==> src/rtl/apb_gpio_bank.sv <==
// Purpose : APB GPIO/probe bank with input synchroniser, sticky edge flags, change counter, one-shot pattern trigger and output drivers.
// Latency : pins_in to IN after SYNC_STAGES edges; edge flags, COUNT and trigger one edge later; OUT/OE update on the access edge.
// Backpr. : none; PREADY is tied high and every transfer completes in its access phase.
//
// Ports:
//   clk, rst_n                   clock and synchronous active-low reset
//   PSEL/PADDR/PENABLE/PWRITE    APB request; PWDATA write data, PRDATA combinational read data
//   PREADY                       constant 1
//   pins_in                      asynchronous GPIO inputs
//   pins_out, pins_oe            output value and per-bit output enable (1 = drive)
//   irq                          registered trigger hit flag
module apb_gpio_bank #(
    parameter int WIDTH       = 8,
    parameter int SYNC_STAGES = 2,
    parameter int ADDR_W      = 5
) (
    input  logic              clk,
    input  logic              rst_n,
    input  logic              PSEL,
    input  logic [ADDR_W-1:0] PADDR,
    input  logic              PENABLE,
    input  logic              PWRITE,
    input  logic [7:0]        PWDATA,
    output logic [7:0]        PRDATA,
    output logic              PREADY,
    input  logic [WIDTH-1:0]  pins_in,
    output logic [WIDTH-1:0]  pins_out,
    output logic [WIDTH-1:0]  pins_oe,
    output logic              irq
);

    localparam logic [ADDR_W-1:0] A_IN     = ADDR_W'(8'h00);
    localparam logic [ADDR_W-1:0] A_OUT    = ADDR_W'(8'h01);
    localparam logic [ADDR_W-1:0] A_OE     = ADDR_W'(8'h02);
    localparam logic [ADDR_W-1:0] A_RISE   = ADDR_W'(8'h03);
    localparam logic [ADDR_W-1:0] A_FALL   = ADDR_W'(8'h04);
    localparam logic [ADDR_W-1:0] A_MVAL   = ADDR_W'(8'h05);
    localparam logic [ADDR_W-1:0] A_MMASK  = ADDR_W'(8'h06);
    localparam logic [ADDR_W-1:0] A_STATUS = ADDR_W'(8'h07);
    localparam logic [ADDR_W-1:0] A_SNAP   = ADDR_W'(8'h08);
    localparam logic [ADDR_W-1:0] A_COUNT  = ADDR_W'(8'h09);

    // Zero-extend a WIDTH-bit register onto the 8-bit bus.
    function automatic logic [7:0] ext(input logic [WIDTH-1:0] v);
        logic [7:0] r;
        r = '0;
        r[WIDTH-1:0] = v;
        return r;
    endfunction

    logic [WIDTH-1:0] sync_q [SYNC_STAGES];
    logic [WIDTH-1:0] s;
    logic [WIDTH-1:0] prev_q;
    logic [WIDTH-1:0] rise;
    logic [WIDTH-1:0] fall;
    logic             change;

    logic [WIDTH-1:0] out_q, oe_q, rise_q, fall_q, mval_q, mmask_q, snap_q;
    logic [7:0]       count_q;
    logic             hit_q, armed_q;

    logic             wr_en;
    logic [WIDTH-1:0] wr_data;
    logic             fire;

    assign s      = sync_q[SYNC_STAGES-1];
    assign rise   = s & ~prev_q;
    assign fall   = ~s & prev_q;
    assign change = |(s ^ prev_q);

    assign wr_en   = PSEL & PENABLE & PWRITE;
    assign wr_data = PWDATA[WIDTH-1:0];

    // The match is evaluated on the registered ARMED/MVAL/MMASK, so an arm
    // or mask write only influences the cycle after its access edge.
    assign fire = armed_q && ((s & mmask_q) == (mval_q & mmask_q));

    always_ff @(posedge clk) begin
        if (!rst_n) begin
            for (int i = 0; i < SYNC_STAGES; i++) begin
                sync_q[i] <= '0;
            end
            prev_q <= '0;
        end else begin
            sync_q[0] <= pins_in;
            for (int i = 1; i < SYNC_STAGES; i++) begin
                sync_q[i] <= sync_q[i-1];
            end
            prev_q <= s;
        end
    end

    always_ff @(posedge clk) begin
        if (!rst_n) begin
            out_q   <= '0;
            oe_q    <= '0;
            rise_q  <= '0;
            fall_q  <= '0;
            mval_q  <= '0;
            mmask_q <= '0;
            snap_q  <= '0;
            count_q <= '0;
            hit_q   <= 1'b0;
            armed_q <= 1'b0;
        end else begin
            if (wr_en && PADDR == A_OUT)   out_q   <= wr_data;
            if (wr_en && PADDR == A_OE)    oe_q    <= wr_data;
            if (wr_en && PADDR == A_MVAL)  mval_q  <= wr_data;
            if (wr_en && PADDR == A_MMASK) mmask_q <= wr_data;

            // W1C clear is applied before the new edge is ORed in, so a
            // simultaneous edge keeps the bit set.
            rise_q <= ((wr_en && PADDR == A_RISE) ? (rise_q & ~wr_data) : rise_q) | rise;
            fall_q <= ((wr_en && PADDR == A_FALL) ? (fall_q & ~wr_data) : fall_q) | fall;

            if (wr_en && PADDR == A_COUNT) begin
                count_q <= {7'd0, change};
            end else if (change && count_q != 8'hFF) begin
                count_q <= count_q + 8'd1;
            end

            hit_q   <= fire | (hit_q & ~(wr_en && PADDR == A_STATUS && PWDATA[0]));
            armed_q <= (armed_q & ~fire) | (wr_en && PADDR == A_STATUS && PWDATA[1]);
            if (fire) snap_q <= s;
        end
    end

    always_comb begin
        PRDATA = 8'h00;
        if (PSEL) begin
            case (PADDR)
                A_IN:     PRDATA = ext(s);
                A_OUT:    PRDATA = ext(out_q);
                A_OE:     PRDATA = ext(oe_q);
                A_RISE:   PRDATA = ext(rise_q);
                A_FALL:   PRDATA = ext(fall_q);
                A_MVAL:   PRDATA = ext(mval_q);
                A_MMASK:  PRDATA = ext(mmask_q);
                A_STATUS: PRDATA = {6'd0, armed_q, hit_q};
                A_SNAP:   PRDATA = ext(snap_q);
                A_COUNT:  PRDATA = count_q;
                default:  PRDATA = 8'h00;
            endcase
        end
    end

    assign PREADY   = 1'b1;
    assign pins_out = out_q;
    assign pins_oe  = oe_q;
    assign irq      = hit_q;

endmodule

==> config.mk <==
export PLATFORM = asap7
export DESIGN_NAME = apb_gpio_bank
export DESIGN_NICKNAME = d
export VERILOG_FILES = /design/src/rtl/apb_gpio_bank.sv
export SDC_FILE = /design/constraint.sdc
export NUM_CORES = 1
export LEC_CHECK = 0
export CORE_AREA = 1 1 10.8 15.8
export CORNER = BC
export DETAILED_ROUTE_END_ITERATION = 8
export DIE_AREA = 0 0 11.8 16.8
export DONT_BUFFER_PORTS = 1
export PLACE_DENSITY = 0.69
export SLEW_MARGIN = 30
export SYNTH_ARGS = -nofsm -noshare
export SYNTH_HDL_FRONTEND = slang
export SYNTH_SLANG_ARGS = --single-unit
==> constraint.sdc <==
# times in ps, capacitances in fF
create_clock -name clk -period 235 [get_ports clk]
set_input_delay 23.5 -clock clk [delete_from_list [all_inputs] [get_ports clk]]
set_output_delay 23.5 -clock clk [all_outputs]
set_load 1 [all_outputs]
Word level (Yosys, flattened, before mapping):

Memory sizes are Yosys's and may differ from the RTL's.
Cells that the tools add are included.
Widths: inputs -> output; s select.

* register bits: 74
* bits in writable memories: 16
* output and inout bits: 26
* word-level logic and storage cells: 74
* memories kept: 1

* add/sub/neg operators: 1
* equal/unequal tests: 11
* mux-type cells: 10
* bitwise operators: 23
* reductions and logical operators: 16

Memory list
* sync_q: words 2, width 8, rd ports 2, clocked after memory_dff 0, write ports 2, RTL line 51 `logic [WIDTH-1:0] sync_q [SYNC_STAGES];`

Operators with widths (count)
* $pmux 8 s10: 1
* $and 8x8->8: 6
* $mux 8: 5
* $not 8->8: 3
* $eq 5x3->1 const B: 4
* $or 8x8->8: 2
* $logic_and 1x1->1: 12
* $eq 5x2->1 const B: 2
* $eq 5x4->1 const B: 2
* $add 8x1->8 const B: 1
* $eq 8x8->1: 1
* $ne 8x8->1 const B: 1
* $reduce_or 8->1: 1
* $xor 8x8->8: 1
* $eq 5x1->1 const B: 1
* $logic_not 5->1: 1
* $and 1x1->1: 4
* $mux 1: 4
* $or 1x1->1: 4
* $not 1->1: 3
* $reduce_bool 2->1: 1
* $reduce_or 2->1: 1

Depth between registers and ports, before layout:

Gate-level depths: netlist (run 1).

* depth after elaboration: 7
* mapped depth: 8

Worst setup path before layout (run 1):

No wires, ideal clock.

* path type: register -> register
* start: reg count_q[0]
* end: reg count_q[3]
* library setup time: 15.2 ps
* data arrival time: 193.4 ps
* required time: 219.8 ps
* slack: 26.4 ps
* cell stages (with the launch flop): 8
* buffers on the path: 1
* period minus slack after synthesis: 208.6 ps
* cells stage by stage: DFFHQNx1 > BUFx6f > OR4x2 > OR5x1 > INVx1 > AO31x2 > OR2x2 > AND3x2

* longest elaborated chain between the ends: 2
* elaborated cells between the ends (all ways): 3

Ends and longest elaborated chain
* start: declaration: RTL line 59 `logic [7:0] count_q;`
* start signal: assignment: RTL line 117 `count_q <= {7'd0, change};`
* start signal: assignment: RTL line 119 `count_q <= count_q + 8'd1;`
* parallel branches: the longest is 2 deep, another holds $add 8x1->8

Several ways; the timed one is not identified.
A chain may end at the register's enable or synchronous reset.

==> results of run 1 <==
[routing by layer]
layer / GRT usage / vias up / wire length, um
M7: 0 / - / 0
M6: 0 / 0 / 0
M5: 0.0284 / 0 / 47
M4: 0.0261 / 47 / 133
M3: 0.199 / 272 / 770
M2: 0.182 / 2391 / 497
M1: - / 1663 / -
[state kept, by name (all words and copies together) (netlist names)]
name	count
armed_q	1
pins_oe	8
count_q	8
fall_q	8
mval_q	8
pins_out	8
mmask_q	8
prev_q	8
snap_q	8
irq	1
sync_q	16
rise_q	8
[cell type report]
| type | instances | share of cell area |
|---|---|---|
| clock inverter | 2 | 0.00292 |
| tie | 1 | 0.000626 |
| tap | 108 | 0.0451 |
| inverter | 47 | 0.0294 |
| sequential | 90 | 0.376 |
| timing repair buffer | 52 | 0.0562 |
| clock buffer | 14 | 0.0340 |
| multi-input combinational | 291 | 0.456 |
[kinds of logic (layout without fill, tap and decap cells)]
kind of cell / Yosys count / in the layout / share of synthesized area
AO/OA/AOI/OAI: 137 / 137 / 0.269
AND/OR/NAND/NOR: 142 / 142 / 0.207
XOR/XNOR: 12 / 12 / 0.0306
buffers and inverters: 80 / 115 / 0.0750
other: 1 / 1 / 0.000696
flip-flops: 90 / 90 / 0.418
[through the flow]
stage          power (mW)  hold slack [ps]
6_report             1.20            0.924
5_1_grt              1.22           0.0644
4_1_cts              1.20            0.224
3_5_place_dp        0.702             25.8
3_3_place_gp        0.701             25.7
2_1_floorplan       0.704             25.7
[what timing repair did]
| action | in CTS | in global routing |
|---|---|---|
| hold buffers | 42 | 1 |
| endpoints found under the hold margin | 75 | 1 |
| setup buffers | 0 | 0 |
[layout by cell type, fill, tap and decap left out, types with 3 or more instances in the layout]
cell type,instances
AND2x2_ASAP7_75t_R,32
OAI21x1_ASAP7_75t_R,3
NOR2x1_ASAP7_75t_R,28
DFFHQNx1_ASAP7_75t_R,90
BUFx2_ASAP7_75t_R,43
AO21x1_ASAP7_75t_R,14
AND3x1_ASAP7_75t_R,4
INVx1_ASAP7_75t_R,47
NAND2x1_ASAP7_75t_R,39
OA21x2_ASAP7_75t_R,27
BUFx4_ASAP7_75t_R,9
OR2x2_ASAP7_75t_R,6
OR5x1_ASAP7_75t_R,10
OR3x1_ASAP7_75t_R,13
OA222x2_ASAP7_75t_R,6
AOI21x1_ASAP7_75t_R,11
OA211x2_ASAP7_75t_R,36
OAI22x1_ASAP7_75t_R,33
XNOR2x2_ASAP7_75t_R,12
BUFx3_ASAP7_75t_R,9
AOI211x1_ASAP7_75t_R,3
OR4x1_ASAP7_75t_R,4
[worst max-delay path, cell delays in order (launching register included)]
cell	delay [ps]
DFFHQNx1_ASAP7_75t_R	48
INVx1_ASAP7_75t_R	22
AND2x2_ASAP7_75t_R	23
OR4x1_ASAP7_75t_R	31
OR3x1_ASAP7_75t_R	33
OA211x2_ASAP7_75t_R	34
AOI211x1_ASAP7_75t_R	11
[power by group]
group          internal [mW]  leakage (nW)  switching, mW
Combinational         0.0494          25.7         0.0546
Clock                  0.279          2.30          0.210
Sequential             0.589          14.7         0.0127
[final timing paths]
kind	slack (ps)	cells after the start	startpoint	endpoint
max	20	6	sync_q[0][12]	count_q[5]
max reg2reg	20	6	sync_q[0][12]	count_q[5]
min reg2reg	30	1	sync_q[0][7]	sync_q[0][15]
min	0.9	3	PWDATA[6]	fall_q[6]
==> summary.log, run 1 <==
qor: clocking.clk-insertion-delay-late 49 ps
qor: timing.report.final.setup_viol 0
qor: yosys.yosys.area.top_type_share 0.418
qor: floorplan.die_x 11.8 um
qor: floorplan.row_count 54
qor: worst_setup_path.critical_path.max_fanout 6
qor: drt.route.antenna.remaining_nets 0
qor: cells_and_area.postLayoutCoreUtil 0.490
qor: global_route.grt_usage 0.0901
qor: worst_setup_path.critPathRequiredTime 272 ps
qor: worst_setup_path.cp_data_arrival_time 252 ps
qor: power_and_ir_drop.irDropWorstVdd 6.52 mV
qor: worst_setup_path.worst-setup-path-type flip-flop to flip-flop
qor: placement.placed_area 64.1 um2
qor: yosys.syn_avg_cell_area 0.136 um2
qor: drt.drt-wirelength-per-cell 2.39 um
qor: yosys.mappedNetlistArea 62.8 um2
qor: placement.buffer_ports.inserted 0
qor: yosys.synth_top_cell_by_area DFFHQNx1_ASAP7_75t_R
qor: drt.dr.pass1.iters 4
qor: cells_and_area.layout-area-overhead-vs-synth 11.1%
qor: cells_and_area.ant_diodes 0
qor: yosys.synth-main-ff-cell DFFHQNx1_ASAP7_75t_R
qor: global_route.gr-total-overflow 0
qor: drt.wirelength 1450 um
qor: power_and_ir_drop.leakage 42.8 nW
qor: yosys.synthesis.instances 462
qor: global_route.grt_pass1_vias 4048
qor: floorplan.start_util 0.441
qor: clocking.tritoncts done
qor: cells_and_area.fillers 676
qor: drt.detail_route.drc_violations 0
qor: yosys.mappedNetlistNets 488
qor: clocking.number_of_buffers_added_by_the_clock_tree_synthesis_step 9
qor: cells_and_area.finish.cell_count_without_fillers 605
qor: job.maxcap_violations 0
qor: placement.detailed_place_hpwl 1030 um
qor: global_route.grt_start_max_net_pins 64
qor: placement.place_worst_setup_slack 24.4 ps
qor: floorplan.dieHeight 16.8 um
qor: timing.report.final.hold_viol_count 0
qor: floorplan.design.portCount 52
qor: yosys.yosysWarningCount 1
qor: drt.post_drt_via_cell_ratio 7.23
qor: worst_setup_path.worst_setup_path_end_kind flip-flop
qor: drt.routed-via-count 4373
qor: timing.setup_slack 20.4 ps
qor: yosys.synth_seq_area_share 0.418
qor: clocking.cts-resized-gates 0
qor: yosys.yosys.cell_count.top_type DFFHQNx1_ASAP7_75t_R
qor: cells_and_area.design.final.nets 518
qor: yosys.post_synth_most_frequent_cells DFFHQNx1_ASAP7_75t_R (90), INVx1_ASAP7_75t_R (47), NAND2x1_ASAP7_75t_R (39)
qor: timing.finalSetupTns 0 ps
qor: clocking.cts_root_buf BUFx4_ASAP7_75t_R
qor: min_path.class_of_the_most_critical_hold_timing_path input port to flip-flop
qor: clocking.longest_clk_path_bufs 2
qor: cells_and_area.drive_gt1_frac 0.384
qor: placement.place_inst 546
qor: global_route.grt_pass1_wl 2190 um
qor: yosys.postSynth.asyncResetShare 0
qor: placement.gp_routability_congestion 0.578
qor: worst_setup_path.cp-start-kind flip-flop
qor: drt.dr.first_iter.drc_count 156
qor: yosys.number_of_register_bits_inferred_by_synthesis 90
qor: timing.period_share 0.913
qor: timing.timing.slew.headroom 0.517
qor: cells_and_area.final_cell_area 69.8 um2
qor: floorplan.die-area 198 um2
qor: cells_and_area.regArea 26.2 um2
qor: timing.finClkSkew 3.65 ps
qor: clocking.cts.sinks 90
qor: floorplan.coreArea 143 um2
qor: yosys.netlist-cell-type-count 31
qor: power_and_ir_drop.power.density_cell_area 17100 nW/um2
qor: cells_and_area.multiInputGateArea 31.8 um2
qor: timing.fmax 4.66 GHz
qor: clocking.htree_num_levels 3
qor: timing.rsz0062_at_grt no
qor: clocking.worst_setup_hold_path_clk_slew 21 ps
qor: timing.worst_pin_slew 154 ps
qor: timing.min_period 215 ps
qor: status.result_of_the_run finished, final reports clean
qor: timing.timing.final.max_slew_violations 0
qor: yosys.top_cells_by_area_synth DFFHQNx1_ASAP7_75t_R (42%), OAI22x1_ASAP7_75t_R (7.7%), OA211x2_ASAP7_75t_R (6.7%)
Power figures use the tool's default switching activity.
==> inputs of run 2 (changes only) <==
CELL_PAD_IN_SITES_DETAIL_PLACEMENT = 1   (was unset)
CELL_PAD_IN_SITES_GLOBAL_PLACEMENT = 1   (was unset)
PLACE_DENSITY = 0.81   (was 0.69)
==> run 2 against run 1 <==
  * Flip-flop and latch count unchanged
  * Sequential share of layout area is 0.078 points lower
  * Count of clock-buffer cells in the layout fell by 2
  * Largest cell class unchanged
  * Largest power group unchanged
==> summary.log, run 2 (synthesis results as in run 1) <==
qor: cells_and_area.final_common_cell DFFHQNx1_ASAP7_75t_R
qor: power_and_ir_drop.cellInternalPower 0.860 mW
qor: global_route.grt_start_max_net_pins 63
qor: drt.wirelength 1500 um
qor: placement.buffer_ports.inserted 0
qor: worst_setup_path.critical_path.startpoint sync_q[0][12]
qor: timing.report.final.setup_viol 0
qor: status.result_of_the_run finished, final reports clean
qor: timing.report.final.hold_viol_count 0
qor: timing.timing.final.max_slew_violations 0
qor: min_path.class_of_the_most_critical_hold_timing_path input port to flip-flop
qor: cells_and_area.ant_diodes 0
qor: global_route.grt_pass1_vias 4213
qor: placement.detailed_place_hpwl 1080 um
qor: drt.m3_length 802 um
qor: cells_and_area.drive_gt1_frac 0.388
qor: clocking.longest_clk_path_bufs 2
qor: worst_setup_path.cp_data_arrival_time 255 ps
qor: cells_and_area.max_ffs_per_register 16
qor: timing.min_period 215 ps
qor: power_and_ir_drop.irDropWorstVdd 5.05 mV
qor: min_path.hold_path.startpoint PWDATA[6]
qor: power_and_ir_drop.power_after_layout 1.15 mW
qor: drt.route.antenna.remaining_nets 0
qor: timing.worst_pin_slew 178 ps
qor: global_route.grt_pass1_wl 2290 um
qor: global_route.grt_usage 0.0935
qor: drt.dr.pass1.iters 3
qor: timing.fmax 4.65 GHz
qor: cells_and_area.design.final.nets 521
qor: floorplan.die-area 198 um2
qor: drt.m4WireLength 129 um
qor: global_route.gr-total-overflow 0
qor: floorplan.dieHeight 16.8 um
qor: clocking.number_of_buffers_added_by_the_clock_tree_synthesis_step 9
qor: drt.drt-m2-wl 517 um
qor: power_and_ir_drop.comb_power_share 0.092
qor: clocking.clk-insertion-delay-late 50 ps
qor: worst_setup_path.cp-start-kind flip-flop
qor: worst_setup_path.worst_setup_path_end_kind flip-flop
qor: cells_and_area.leading_cell_types_in_the_layout_fill_and_taps_excluded DFFHQNx1_ASAP7_75t_R (90), INVx1_ASAP7_75t_R (47), BUFx2_ASAP7_75t_R (44)
qor: power_and_ir_drop.flop_pwr_share 0.522
qor: drt.dr.first_iter.drc_count 109
qor: clocking.tritoncts done
qor: clocking.cts-resized-gates 0
qor: clocking.htree_num_levels 3
qor: worst_setup_path.critPathRequiredTime 275 ps
qor: floorplan.row_count 54
qor: worst_setup_path.critical_path.reg2reg.endpoint count_q[5]
qor: min_path.holdPathEnd fall_q[6]
qor: floorplan.die_x 11.8 um
qor: timing.finalSetupTns 0 ps
qor: drt.detail_route.drc_violations 0
qor: power_and_ir_drop.power.density_cell_area 16500 nW/um2
qor: timing.rsz0062_at_grt no
qor: power_and_ir_drop.power_switching_share 0.253
qor: worst_setup_path.critical_path.max_fanout 6
qor: job.maxcap_violations 0
qor: worst_setup_path.regToRegStartpoint sync_q[0][12]
qor: clocking.worst_setup_hold_path_clk_slew 22 ps
qor: floorplan.coreArea 143 um2
qor: timing.period_share 0.914
qor: drt.post_drt_via_cell_ratio 7.23
qor: placement.placed_area 64.3 um2
qor: power_and_ir_drop.p_sw 0.292 mW
qor: min_path.whs_path_depth 3
qor: worst_setup_path.reg2reg_slack 20 ps
qor: placement.gp_routability_congestion 0.598
qor: power_and_ir_drop.leakage 42.8 nW
qor: timing.timing.slew.headroom 0.444
qor: clocking.cts_root_buf BUFx4_ASAP7_75t_R
qor: cells_and_area.regMostFlops sync_q
qor: power_and_ir_drop.clock_power_share 0.386
qor: drt.drt-wirelength-per-cell 2.46 um
qor: worst_setup_path.reg2regPathDepth 6
qor: drt.routed-via-count 4397
qor: worst_setup_path.worst-setup-path-type flip-flop to flip-flop
qor: cells_and_area.final_cell_area 70.0 um2
qor: floorplan.design.portCount 52
qor: cells_and_area.layout-area-overhead-vs-synth 11.4%
qor: clocking.cts.sinks 90
qor: floorplan.start_util 0.441
qor: timing.finClkSkew 4.38 ps
[run 2: power by group through the flow]
stage               clock (mW)  sequential (mW)  combinational, mW
CTS                      0.447            0.602              0.106
global placement             0            0.625             0.0778
finish                   0.445            0.602              0.106
global route             0.462            0.603              0.110
floorplan                    0            0.624             0.0794
detailed placement           0            0.625             0.0788
[run 2: per-layer routing]
metal / global-route usage / share of wire
M6: 0 / 0
M2: 0.190 / 0.35
M7: 0 / 0
M3: 0.208 / 0.54
M5: 0.0268 / 0.032
M4: 0.0261 / 0.086
[run 2: area by class of cell]
cell class | count | area, um2
clock inverter | 4 | 0.656
multi-input combinational | 291 | 31.8
fill | 905 | 72.5
tap | 108 | 3.15
sequential | 90 | 26.2
inverter | 47 | 2.06
clock buffer | 12 | 1.82
timing repair buffer | 55 | 4.17
tie | 1 | 0.0437
[run 2: how the worst max path moves through the flow]
stage | to | slack, ps | depth (start not counted)
2_1_floorplan | count_q[3] | 26 | 7
3_3_place_gp | snap_q[2] | 26 | 7
3_5_place_dp | count_q[5] | 24 | 6
4_1_cts | count_q[5] | 22 | 6
5_1_grt | count_q[5] | 15 | 6
6_report | count_q[5] | 20 | 6
[run 2: timing repair]
action,CTS,global route
setup buffers,0,0
hold buffers,44,0
endpoints found under the hold margin,74,0
[run 2: metrics by stage]
step / util / instances / hold WS (ps) / setup slack, ps
after floorplan: - / 462 / 25.7 / 26.3
after detailed placement: 0.451 / 548 / 25.8 / 24.1
after global routing: 0.491 / 608 / 0.351 / 14.5
final: 0.491 / 608 / 0.454 / 20.1
after CTS: 0.491 / 608 / 0.0681 / 21.7
after global placement: 0.451 / 548 / 25.8 / 26.0
[run 2: worst max-delay path, cell delays in order, from the launching register on]
cell and delay [ps]:
DFFHQNx1_ASAP7_75t_R 48, INVx1_ASAP7_75t_R 22, AND2x2_ASAP7_75t_R 23, OR4x1_ASAP7_75t_R 32
OR3x1_ASAP7_75t_R 34, OA211x2_ASAP7_75t_R 34, AOI211x1_ASAP7_75t_R 11
==> inputs of run 3 (changes only) <==
CORE_AREA = 1 1 12.1 17.8   (was 1 1 10.8 15.8)
DIE_AREA = 0 0 13.1 18.8   (was 0 0 11.8 16.8)
PLACE_DENSITY = 0.68   (was 0.81)
==> run 3 against run 2 <==
  * Largest cell class unchanged
  * Combinational power about the same
  * Utilization down 11 points
  * Sequential share of layout area increased by 0.21 points
  * Global-route usage shrank 1.4 points
  * Setup slack gained 2.2 ps
  * Critical path type unchanged
  * Die area rose by 24%
  * Count of clock-buffer cells in the layout shrank 1
==> summary.log, run 3 (synthesis results as in run 1) <==
qor: timing.finClkSkew 4.12 ps
qor: global_route.gr-total-overflow 0
qor: timing.rsz0062_at_grt no
qor: placement.place_worst_setup_slack 24.2 ps
qor: cells_and_area.multiInputGateArea 31.8 um2
qor: floorplan.start_util 0.345
qor: cells_and_area.drive_gt1_frac 0.389
qor: floorplan.die_x 13.1 um
qor: clocking.cts_setup_buffers 0
qor: global_route.grt_usage 0.0794
qor: worst_setup_path.worst_setup_path_end_kind flip-flop
qor: clocking.longest_clk_path_bufs 2
qor: job.maxcap_violations 0
qor: power_and_ir_drop.flop_pwr_share 0.573
qor: worst_setup_path.worst-setup-path-type flip-flop to flip-flop
qor: global_route.grt_start_max_net_pins 63
qor: worst_setup_path.critPathRequiredTime 274 ps
qor: power_and_ir_drop.leakage 42.0 nW
qor: power_and_ir_drop.comb_power_share 0.100
qor: drt.routed-via-count 4437
qor: clocking.number_of_buffers_added_by_the_clock_tree_synthesis_step 9
qor: drt.detail_route.drc_violations 0
qor: power_and_ir_drop.p_sw 0.285 mW
qor: power_and_ir_drop.irDropWorstVdd 4.86 mV
qor: timing.timing.final.max_slew_violations 0
qor: timing.finalSetupTns 0 ps
qor: clocking.clk-insertion-delay-late 51 ps
qor: floorplan.row_count 61
qor: placement.buffer_ports.inserted 0
qor: floorplan.dieHeight 18.8 um
qor: power_and_ir_drop.clock_power_share 0.328
qor: clocking.tritoncts done
qor: clocking.worst_setup_hold_path_clk_slew 21 ps
qor: worst_setup_path.cp-start-kind flip-flop
qor: drt.drt-wirelength-per-cell 2.55 um
qor: clocking.htree_num_levels 3
qor: timing.worst_pin_slew 161 ps
qor: drt.post_drt_via_cell_ratio 7.12
qor: floorplan.coreArea 182 um2
qor: worst_setup_path.cp_data_arrival_time 251 ps
qor: timing.report.final.setup_viol 0
qor: cells_and_area.regMostFlops sync_q
qor: cells_and_area.leading_cell_types_in_the_layout_fill_and_taps_excluded DFFHQNx1_ASAP7_75t_R (90), INVx1_ASAP7_75t_R (47), BUFx2_ASAP7_75t_R (45)
qor: cells_and_area.layout-area-overhead-vs-synth 10.7%
qor: floorplan.design.portCount 52
qor: drt.dr.pass1.iters 3
qor: power_and_ir_drop.cellInternalPower 0.766 mW
qor: placement.placed_area 64.7 um2
qor: status.result_of_the_run finished, final reports clean
qor: worst_setup_path.critical_path.max_fanout 6
qor: min_path.class_of_the_most_critical_hold_timing_path input port to flip-flop
qor: timing.setup_slack 22.3 ps
qor: cells_and_area.max_ffs_per_register 16
qor: timing.fmax 4.70 GHz
qor: timing.period_share 0.905
qor: placement.gp_routability_congestion 0.573
qor: cells_and_area.final_cell_area 69.6 um2
qor: placement.detailed_place_hpwl 1130 um
qor: floorplan.die-area 246 um2
qor: cells_and_area.ant_diodes 0
qor: drt.route.antenna.remaining_nets 0
qor: clocking.cts.sinks 90
qor: global_route.grt_pass1_vias 4084
qor: power_and_ir_drop.power.density_cell_area 15100 nW/um2
qor: power_and_ir_drop.power_switching_share 0.271
qor: cells_and_area.design.final.nets 522
qor: timing.timing.slew.headroom 0.496
qor: cells_and_area.regArea 26.2 um2
qor: clocking.cts_root_buf BUFx4_ASAP7_75t_R
qor: cells_and_area.fillers 1077
qor: timing.min_period 213 ps
qor: global_route.grt_pass1_wl 2340 um
qor: drt.wirelength 1590 um
qor: timing.report.final.hold_viol_count 0
qor: drt.dr.first_iter.drc_count 50
qor: cells_and_area.final_common_cell DFFHQNx1_ASAP7_75t_R
[run 3: changes by cell type in the layout (fill, tap and decap cells not counted), sizes merged]
cell / delta
INV: +2
CKINVDC: -1
[run 3: stage by stage]
step / hold WS [ps] / util / total power [mW] / cells
floorplan: 25.7 / - / 0.704 / 462
CTS: 0.0281 / 0.381 / 1.05 / 621
detailed placement: 25.8 / 0.355 / 0.703 / 562
global placement: 26.0 / 0.355 / 0.702 / 562
global route: 0.362 / 0.382 / 1.08 / 623
finish: 2.57 / 0.382 / 1.05 / 623
[run 3: power groups by stage]
stage	logic, mW	clock network (mW)	registers (mW)
2_1_floorplan	0.0794	0	0.624
3_3_place_gp	0.0777	0	0.625
3_5_place_dp	0.0783	0	0.625
4_1_cts	0.104	0.347	0.602
5_1_grt	0.109	0.364	0.603
6_report	0.105	0.344	0.602
[run 3: area by class of cell]
cell class / count / area share
inverter: 47 / 0.0295
clock buffer: 11 / 0.0166
tap: 122 / 0.0511
sequential: 90 / 0.377
tie: 1 / 0.000629
timing repair buffer: 56 / 0.0610
clock inverter: 5 / 0.00650
multi-input combinational: 291 / 0.457
[run 3: repair_timing]
| action | in CTS | in global routing |
|---|---|---|
| setup endpoints to repair | 0 | 0 |
| endpoints found under the hold margin | 74 | 2 |
| hold buffers | 43 | 2 |
| gates resized for setup | 0 | 0 |
[run 3: critical path, cell delays in order, from the launching register on]
cell                  delay, ps
DFFHQNx1_ASAP7_75t_R         48
INVx1_ASAP7_75t_R            23
AND2x2_ASAP7_75t_R           23
OR4x1_ASAP7_75t_R            29
OR3x1_ASAP7_75t_R            34
OA211x2_ASAP7_75t_R          33
AOI211x1_ASAP7_75t_R         11
[run 3: metal layers]
layer  vias to the layer above  part of all wire  wire (um)  GRT usage
M7                           -                 0          0          0
M6                           0                 0          0          0
M5                           0             0.026         41     0.0226
M4                          35             0.071        112     0.0185
M3                         210              0.52        828      0.170
M2                        2521              0.38        606      0.174
M1                        1671                 -          -          -
[run 3: worst paths after layout]
kind	end	startpoint	depth (start not counted)	slack, ps
worst max-delay path	count_q[5]	sync_q[0][13]	6	22
worst min-delay path	pins_out[1]	PWDATA[1]	2	3
worst max register to register	count_q[5]	sync_q[0][13]	6	22
worst min register to register	sync_q[0][12]	sync_q[0][4]	1	33
